`config.mk`:
```
export PLATFORM = ihp-sg13g2
export DESIGN_NAME = decoder3to8_hold
export DESIGN_NICKNAME = d
export VERILOG_FILES = /design/src/rtl/decoder3to8_hold.sv
export SDC_FILE = /design/constraint.sdc
export NUM_CORES = 1
export LEC_CHECK = 0
export BUFFER_PORTS_ARGS = -buffer_cell sg13g2_buf_2
export CELL_PAD_IN_SITES_DETAIL_PLACEMENT = 1
export CELL_PAD_IN_SITES_GLOBAL_PLACEMENT = 2
export CORE_MARGIN = 24
export CORE_UTILIZATION = 37
export DETAILED_ROUTE_END_ITERATION = 8
export PLACE_DENSITY_LB_ADDON = 0.1
export SYNTH_ARGS = -nofsm -noshare
export SYNTH_HDL_FRONTEND = slang
export SYNTH_SLANG_ARGS = --single-unit
```
`constraint.sdc`:
```
create_clock -name clk -period 1.2 [get_ports clk]
set_input_delay 0.24 -clock clk [delete_from_list [all_inputs] [get_ports clk]]
set_output_delay 0.24 -clock clk [all_outputs]
set_load 0.05 [all_outputs]
```
`src/rtl/decoder3to8_hold.sv`:
```
// decoder3to8_hold: accepts a 3-bit code and drives its one-hot decode for HOLD cycles.
// Latency: out8/out_valid update on the accepting edge and are visible the following cycle.
// Backpressure: in_ready is low for the whole hold window, so codes offered then are dropped.
//
// Ports:
//   clk       - single clock, rising edge
//   rst       - asynchronous, active-high reset
//   in3       - binary code to decode
//   in_valid  - in3 carries a code this cycle
//   in_ready  - block will accept a code this cycle (high exactly when idle)
//   out8      - registered one-hot decode, all-zero when out_valid is low
//   out_valid - out8 holds a valid one-hot word
//   code_cnt  - 8-bit wrapping count of accepted codes
module decoder3to8_hold #(
  parameter int unsigned HOLD = 4
) (
  input  logic       clk,
  input  logic       rst,
  input  logic [2:0] in3,
  input  logic       in_valid,
  output logic       in_ready,
  output logic [7:0] out8,
  output logic       out_valid,
  output logic [7:0] code_cnt
);

  typedef enum logic {
    S_IDLE = 1'b0,
    S_HOLD = 1'b1
  } state_t;

  // The counter is loaded with HOLD-1 so the word is driven while it counts
  // HOLD-1 .. 0, and the edge that finds it at zero clears the outputs.
  localparam logic [7:0] HOLD_LOAD = 8'(HOLD - 1);

  state_t     state_q;
  logic [7:0] hold_cnt_q;
  logic [7:0] out8_q;
  logic       out_valid_q;
  logic [7:0] code_cnt_q;

  logic       accept;
  logic [7:0] decode_d;
  logic [7:0] code_cnt_d;
  logic [7:0] hold_cnt_d;

  // Reset forces S_IDLE asynchronously, so in_ready reads 1 throughout reset.
  assign in_ready = (state_q == S_IDLE);
  assign accept   = in_ready && in_valid;

  assign decode_d   = 8'd1 << in3;
  assign code_cnt_d = code_cnt_q + 8'd1;  // wraps FF -> 00 by width
  assign hold_cnt_d = hold_cnt_q - 8'd1;

  always_ff @(posedge clk or posedge rst) begin
    if (rst) begin
      state_q     <= S_IDLE;
      hold_cnt_q  <= 8'd0;
      out8_q      <= 8'h00;
      out_valid_q <= 1'b0;
      code_cnt_q  <= 8'h00;
    end else begin
      case (state_q)
        S_IDLE: begin
          if (accept) begin
            out8_q      <= decode_d;
            out_valid_q <= 1'b1;
            hold_cnt_q  <= HOLD_LOAD;
            code_cnt_q  <= code_cnt_d;
            state_q     <= S_HOLD;
          end
        end
        S_HOLD: begin
          // Inputs are ignored here, including on the final hold cycle,
          // which enforces a minimum accept spacing of HOLD+1 cycles.
          if (hold_cnt_q != 8'd0) begin
            hold_cnt_q <= hold_cnt_d;
          end else begin
            out8_q      <= 8'h00;
            out_valid_q <= 1'b0;
            state_q     <= S_IDLE;
          end
        end
        default: begin
          state_q     <= S_IDLE;
          out8_q      <= 8'h00;
          out_valid_q <= 1'b0;
          hold_cnt_q  <= 8'd0;
        end
      endcase
    end
  end

  assign out8      = out8_q;
  assign out_valid = out_valid_q;
  assign code_cnt  = code_cnt_q;

endmodule

```
==> results of run 1 <==
## sequential cells by signal, summed over array words and instances, names as in the netlist
register    flops
hold_cnt_q      8
state_q         1
code_cnt        8
out8            8
out_valid       1
## cell families (layout without fill, tap and decap cells)
logic type,count (synthesis),in the layout,synth area share
xor+xnor,8,8,0.0547
compound gates,17,17,0.0888
buf+inv,7,43,0.0307
flops,26,26,0.599
simple gates,48,48,0.209
mux,2,2,0.0171
## worst register-to-register path, stage delays in order (launching register included)
cell	delay, ps
dfrbpq_1	240
nand2b_2	140
nor3_1	240
nand4_1	190
xnor2_1	120
## metal layers
layer,vias to the layer above,track usage,share of wire
Metal5,-,0,0
Metal4,0,0,0.0043
Metal3,2,0.0622,0.49
Metal2,390,0.0796,0.51
Metal1,464,-,-
## per-stage QoR
step | power, mW | util
2_1_floorplan | 2.35 | -
3_3_place_gp | 2.60 | 0.435
3_5_place_dp | 2.62 | 0.435
4_1_cts | 2.95 | 0.451
5_1_grt | 3.09 | 0.451
6_report | 2.92 | 0.451
## how the worst max path moves through the flow
stage | end | slack [ps] | cells past startpoint
detailed placement | code_cnt[7] | 130 | 5
CTS | in_ready | 40 | 3
floorplan | code_cnt[7] | 140 | 4
finish | in_ready | 110 | 3
global placement | code_cnt[7] | 160 | 5
global route | in_ready | 30 | 3
## final cells by class
type	count	area, um^2	share of cell area
sequential	26	1270	0.522
inverter	5	27.2	0.0112
multi-input combinational	75	786	0.322
clock buffer	5	72.6	0.0297
clock inverter	2	10.9	0.00446
timing repair buffer	31	270	0.111
## where the power goes
| part | internal, mW | switching, mW |
|---|---|---|
| Combinational | 0.322 | 0.555 |
| Sequential | 1.56 | 0.144 |
| Clock | 0.159 | 0.178 |
| Total | 2.04 | 0.878 |
## placed cells by master, fill, tap and decap left out, drive strengths merged, types with 3 or more instances in the layout
master and n:
nand2 9, a21o 8, a21oi 4, nor3 7
dfrbpq 26, nand2b 6, nand3 6, nor2 9
buf 36, nor4 3, o21ai 5, inv 7
xnor2 6
## cell usage after synthesis, drive strengths merged
| library cell | number |
|---|---|
| a21o | 8 |
| a21oi | 4 |
| buf | 2 |
| dfrbpq | 26 |
| inv | 5 |
| mux2 | 2 |
| nand2 | 9 |
| nand2b | 6 |
| nand3 | 6 |
| nand3b | 2 |
| nand4 | 1 |
| nor2 | 9 |
| nor2b | 1 |
| nor3 | 7 |
| nor4 | 3 |
| o21ai | 5 |
| or2 | 1 |
| or3 | 2 |
| or4 | 1 |
| xnor2 | 6 |
| xor2 | 2 |
==> run_results.csv, run 1 <==
group,metric,value,unit
outcome,status,"complete, no violations",
die,die_h,124,um
routing,vias,856,
sta,fin_ws,106,ps
clock_tree,cts_tree,"done",
placement,io_buffers,23,
synth,synth-seq-cells,26,
sta,clock_skew,4.79,ps
sta,tns,0,ps
sta,max_slew.worst_pin.slew,320,ps
routing,drt_pass1_iterations,4,
synth,syn_avg_cell_area,19.7,um^2
die,initial_core_util,0.393,
hold_path,hold_start,"in3[1]",
hold_path,hold_path.class,"input port to register",
clock_tree,cts_root_buf,"buf_4",
routing,drt_iter0_markers,43,
hold_path,worst_hold_path.endpoint,"out8[5]",
synth,syn-num-nets,114,
global_routing,grt_max_degree,9,
sta,clock.fmax,914,MHz
synth,netlist_area,2120,um^2
routing,metal2_length,1870,um
clock_tree,clk_path_buf_depth,2,
clock_tree,hold_buffers,0,
hold_path,whs_path_depth,3,
synth,yosysTopAreaCellShare,0.599,
finish,layout.cells.non_filler,144,
clock_tree,htree_levels,2,
die,core_area,5410,um^2
sta,rsz0062_at_grt,"no",
worst_setup_path,reg2regPathDepth,4,
finish,area_growth,14.9,%
routing,drc,0,
global_routing,antenna_found_initial,0,
routing,detail_route.vias_per_cell,5.94,
clock_tree,cts.clk_slew.worst_paths,50,ps
clock_tree,clock_latency,190,ps
worst_setup_path,arrival,850,ps
sta,drv_fanout,0,
sta,whs,274,ps
placement,placed_cell_area,2360,um^2
routing,wl_per_cell,25.7,um
placement,gp_congestion,0.498,
worst_setup_path,r2r_start,"state_q",
sta,fin_crit,1090,ps
worst_setup_path,r2r_slack,160,ps
sta,drv_slew,0,
placement,dp_cells,137,
die,pin_count,24,
die,fp.dieW,124,um
synth,ys_types,26,
worst_setup_path,required,960,ps
worst_setup_path,worstPathMaxFanout,7,
power,powerDensity,1200,nW/um^2
global_routing,grtUsageTotal,0.0350,
global_routing,grt_pass1_vias,953,
worst_setup_path,path_common_cell,"buf_2",
finish,diodes,0,
finish,stdcell_area,2440,um^2
worst_setup_path,cpPeakStageDelay,250,ps
finish,drive_above_1_share,0.236,
sta,finalCritPeriodShare,0.912,
sta,hold_viol_final,0,
finish,n_fill_cell,374,
worst_setup_path,path_delay_family,"buffers and inverters",
die,taps,0,
sta,setup-violations-final,0,
worst_setup_path,crit_slowest_cell,"dfrbpq_1",
worst_setup_path,crit_chain,"buf_2 -> inv_1 -> buf_2",
synth,ys_top_cells_by_area,"dfrbpq_1 60%, a21o_1 4.8%, xnor2_1 4.1%",
global_routing,overflow,0,
routing,ant_nets,0,
worst_setup_path,cp-start-kind,"register",
clock_tree,cts_made_buffers,5,
finish,nets,150,
routing,route.metal3.wl,1810,um
routing,wl,3700,um
synth,ys_seq_area_frac,0.599,
clock_tree,postCtsResizedCells,0,
worst_setup_path,critPathKind,"register to primary output",
worst_setup_path,rr_endpoint,"code_cnt[7]",
flow_run,drv_cap,0,
power,p_leak,184,nW
clock_tree,cts.sinks,26,
clock_tree,cts_setup_buffers,0,
synth,ys_warn_count,1,
placement,dp_slack,132,ps
worst_setup_path,crit_start,"state_q",
die,num_rows,19,
synth,synth_top_area_cell,"dfrbpq_1",
synth,synth_cells,108,
sta,slew-limit-headroom,0.872,
worst_setup_path,cp-end-kind,"primary output",
power,ir_worst_vdd,5.90,mV
die,dieArea,15300,um^2
worst_setup_path,crit_buf_inv,3,
global_routing,grt_pass1_wl,6150,um
placement,dpl.hpwl,3020,um
routing,wl_metal4,16,um
No activity file was read; power rests on OpenSTA's default activity.
==> run 2, diff against run 1 <==
Settings changed: MAX_ROUTING_LAYER from default to Metal4.
==> run_results.csv, run 2 (synthesis results as in run 1) <==
group,metric,value,unit
die,taps,0,
power,power,2.92,mW
clock_tree,clk_path_buf_depth,2,
flow_run,drv_cap,0,
global_routing,grt_pass1_wl,6160,um
worst_setup_path,arrival,850,ps
clock_tree,htree_levels,2,
worst_setup_path,cp-start-kind,"register",
power,power.switching,0.878,mW
worst_setup_path,crit_end,"in_ready",
routing,detail_route.vias_per_cell,5.96,
finish,layout_commonest_cell,"dfrbpq_1",
worst_setup_path,cp-end-kind,"primary output",
routing,drt_iter0_markers,55,
sta,max_slew.worst_pin.slew,325,ps
sta,clock.fmax,917,MHz
routing,route.metal3.wl,1830,um
die,fp.dieW,124,um
sta,tns,0,ps
finish,diodes,0,
worst_setup_path,r2r_start,"state_q",
sta,drv_slew,0,
die,dieArea,15300,um^2
worst_setup_path,r2r_slack,170,ps
routing,wl_per_cell,25.9,um
sta,finalCritPeriodShare,0.909,
sta,setup-violations-final,0,
routing,drt_pass1_iterations,4,
die,die_h,124,um
worst_setup_path,required,960,ps
sta,fin_crit,1090,ps
worst_setup_path,crit_start,"state_q",
routing,vias,858,
routing,drc,0,
die,pin_count,24,
power,powerDensity,1200,nW/um^2
sta,drv_fanout,0,
finish,n_fill_cell,374,
finish,layout_common_cells,"26 x dfrbpq_1, 25 x buf_2, 9 x nand2_1, 9 x nor2_1, 8 x a21o_1",
clock_tree,cts_tree,"done",
power,p_leak,184,nW
finish,drive_above_1_share,0.236,
routing,wl_metal4,2,um
placement,io_buffers,23,
sta,hold_viol_final,0,
sta,whs,273,ps
clock_tree,cts.clk_slew.worst_paths,50,ps
outcome,status,"complete, no violations",
hold_path,hold_path.class,"input port to register",
sta,rsz0062_at_grt,"no",
global_routing,overflow,0,
placement,gp_congestion,0.614,
die,num_rows,19,
clock_tree,cts.sinks,26,
global_routing,grt_max_degree,9,
sta,clock_skew,4.50,ps
routing,wl,3730,um
clock_tree,cts_root_buf,"buf_4",
finish,final_util,0.451,
global_routing,grtUsageTotal,0.0489,
sta,slew-limit-headroom,0.871,
global_routing,grt_pass1_vias,962,
die,initial_core_util,0.393,
power,p_comb_frac,0.300,
die,core_area,5410,um^2
routing,metal2_length,1890,um
worst_setup_path,worstPathMaxFanout,7,
routing,ant_nets,0,
power,pwr-share-clk,0.115,
power,switching_share,0.301,
clock_tree,clock_latency,190,ps
global_routing,antenna_found_initial,0,
power,ir_worst_vdd,5.91,mV
worst_setup_path,critPathKind,"register to primary output",
placement,dpl.hpwl,3020,um
finish,nets,150,
routing,top_layer,"Metal4",
power,seq_power_share,0.585,
worst_setup_path,reg2regPathDepth,4,
worst_setup_path,rr_endpoint,"code_cnt[7]",
clock_tree,cts_made_buffers,5,
finish,area_growth,14.9,%
power,p_int,2.04,mW
[run 2: layout make-up]
| class | instances | area (um^2) | area share |
|---|---|---|---|
| clock buffer | 5 | 72.6 | 0.0297 |
| clock inverter | 2 | 10.9 | 0.00446 |
| inverter | 5 | 27.2 | 0.0112 |
| multi-input combinational | 75 | 786 | 0.322 |
| sequential | 26 | 1270 | 0.522 |
| timing repair buffer | 31 | 270 | 0.111 |
[run 2: worst max-delay path, cell delays in order (launching register included)]
cell	delay [ps]
dfrbpq_1	250
buf_2	150
inv_1	100
buf_2	160
[run 2: per-layer routing]
metal	vias up	GRT usage
Metal1	464	-
Metal2	392	0.0805
Metal3	2	0.0620
Metal4	0	0
Metal5	-	-
[run 2: repair_timing]
action	in CTS	in global routing
setup buffers	0	0
endpoints found under the setup margin	0	1
hold endpoints to repair	0	0
gates resized for setup	0	1
hold buffers	0	0
[run 2: worst min path at each step]
stage	from	endpoint	slack (ps)	cells past startpoint
floorplan	hold_cnt_q[7]	hold_cnt_q[7]	260	2
global placement	code_cnt[7]	code_cnt[7]	270	1
detailed placement	hold_cnt_q[7]	hold_cnt_q[7]	280	2
CTS	in3[1]	out8[5]	270	3
global route	in3[1]	out8[5]	270	3
finish	in3[1]	out8[5]	270	3
[run 2: stage by stage]
step | std cells | area (um^2) | worst slack [ps]
floorplan | 108 | 2120 | 140
global placement | 137 | 2360 | 156
detailed placement | 137 | 2360 | 132
CTS | 144 | 2440 | 35.9
global route | 144 | 2440 | 20.5
finish | 144 | 2440 | 109
[run 2: power by group through the flow]
stage	clock network [mW]	logic, mW	registers (mW)
after global routing	0.382	0.971	1.74
after detailed placement	0	0.894	1.73
after CTS	0.347	0.894	1.71
after floorplan	0	0.417	1.93
final	0.337	0.876	1.71
after global placement	0	0.883	1.72
==> run 3, diff against run 2 <==
Clock period 1.2 ns to 1.1 ns, I/O delays scaled along.
==> run_results.csv, run 3 (synthesis results as in run 1) <==
group,metric,value,unit
sta,finalCritPeriodShare,0.914,
routing,wl_per_cell,27.0,um
finish,nets,154,
sta,clock_skew,1.91,ps
outcome,status,"complete, no violations",
placement,dp_slack,69.7,ps
sta,fin_ws,94.8,ps
routing,vias,876,
power,ir_worst_vdd,14.4,mV
clock_tree,cts_root_buf,"buf_4",
worst_setup_path,cp-end-kind,"register",
hold_path,worst_hold_path.endpoint,"out8[4]",
clock_tree,hold_buffers,0,
worst_setup_path,r2r_start,"hold_cnt_q[5]",
placement,io_buffers,23,
sta,setup-violations-final,0,
routing,drt_pass1_iterations,4,
finish,stdcell_area,2480,um^2
placement,dpl.hpwl,3140,um
routing,top_layer,"Metal4",
global_routing,grt_pass1_vias,1002,
power,power,3.24,mW
routing,wl_metal4,10,um
global_routing,grt_pass1_wl,6520,um
sta,drv_fanout,0,
die,die_h,124,um
hold_path,whs_path_depth,3,
die,pin_count,24,
placement,gp_congestion,0.620,
placement,dp_cells,140,
power,powerDensity,1300,nW/um^2
routing,drc,0,
die,num_rows,19,
sta,drv_slew,0,
routing,route.metal3.wl,1840,um
clock_tree,clk_path_buf_depth,2,
flow_run,drv_cap,0,
clock_tree,clock_latency,200,ps
routing,wl,4000,um
worst_setup_path,required,1190,ps
sta,fin_crit,1010,ps
finish,layout_commonest_cell,"dfrbpq_1",
hold_path,hold_path.class,"input port to register",
die,initial_core_util,0.393,
routing,ant_nets,0,
worst_setup_path,critPathKind,"register to register",
placement,placed_cell_area,2380,um^2
global_routing,overflow,0,
die,dieArea,15300,um^2
routing,detail_route.vias_per_cell,5.92,
die,taps,0,
worst_setup_path,rr_endpoint,"out8[7]",
clock_tree,htree_levels,2,
routing,metal2_length,2150,um
clock_tree,cts.sinks,26,
worst_setup_path,arrival,1090,ps
worst_setup_path,worstPathMaxFanout,8,
sta,tns,0,ps
sta,whs,243,ps
finish,diodes,0,
finish,area_growth,16.9,%
global_routing,antenna_found_initial,0,
sta,hold_viol_final,0,
sta,max_slew.worst_pin.slew,255,ps
global_routing,grt_max_degree,9,
finish,layout_common_cells,"26 x dfrbpq_1, 24 x buf_2, 10 x buf_1",
sta,slew-limit-headroom,0.898,
die,fp.dieW,124,um
hold_path,hold_start,"in3[1]",
global_routing,grtUsageTotal,0.0536,
worst_setup_path,r2r_slack,90,ps
finish,drive_above_1_share,0.243,
clock_tree,cts.clk_slew.worst_paths,50,ps
clock_tree,cts_tree,"done",
finish,n_fill_cell,378,
die,core_area,5410,um^2
routing,drt_iter0_markers,27,
clock_tree,cts_made_buffers,5,
finish,layout.cells.non_filler,148,
sta,clock.fmax,995,MHz
worst_setup_path,reg2regPathDepth,4,
power,p_leak,180,nW
finish,final_util,0.459,
worst_setup_path,cp-start-kind,"register",
run 3: report_power, final:
part | total [mW] | internal [mW] | switching (mW)
Sequential | 1.85 | 1.70 | 0.151
Clock | 0.382 | 0.174 | 0.208
Combinational | 1.00 | 0.367 | 0.637
Total | 3.24 | 2.24 | 0.996
run 3: worst max path at each step:
stage / from / endpoint / slack [ps] / cells past startpoint
detailed placement: in_valid / code_cnt[7] / 70 / 5
global placement: in_valid / code_cnt[7] / 70 / 5
finish: hold_cnt_q[5] / out8[7] / 90 / 4
CTS: state_q / in_ready / 4 / 3
global route: hold_cnt_q[5] / out8[7] / -8 / 4
floorplan: code_cnt[0] / code_cnt[7] / 40 / 4
run 3: routing by layer:
layer   vias to the layer above  track usage
Metal1                      471            -
Metal2                      401       0.0943
Metal3                        4       0.0634
Metal4                        0            0
Metal5                        -            -
run 3: what timing repair did:
item,in CTS,in global routing
endpoints found under the hold margin,0,0
setup buffers,0,1
setup endpoints to repair,1,7
pin swaps,0,2
resized for setup,1,3
run 3: cell type report:
class / instances / area, um^2 / share of cell area
clock inverter: 2 / 10.9 / 0.00438
inverter: 5 / 29.0 / 0.0117
timing repair buffer: 35 / 305 / 0.123
clock buffer: 5 / 72.6 / 0.0292
sequential: 26 / 1270 / 0.513
multi-input combinational: 75 / 793 / 0.319
run 3: critical path, cell delays in order, from the launching register on:
cell and delay (ps):
dfrbpq_1 200, or4_1 250, nor3_2 130, a21oi_2 160, a21o_1 150
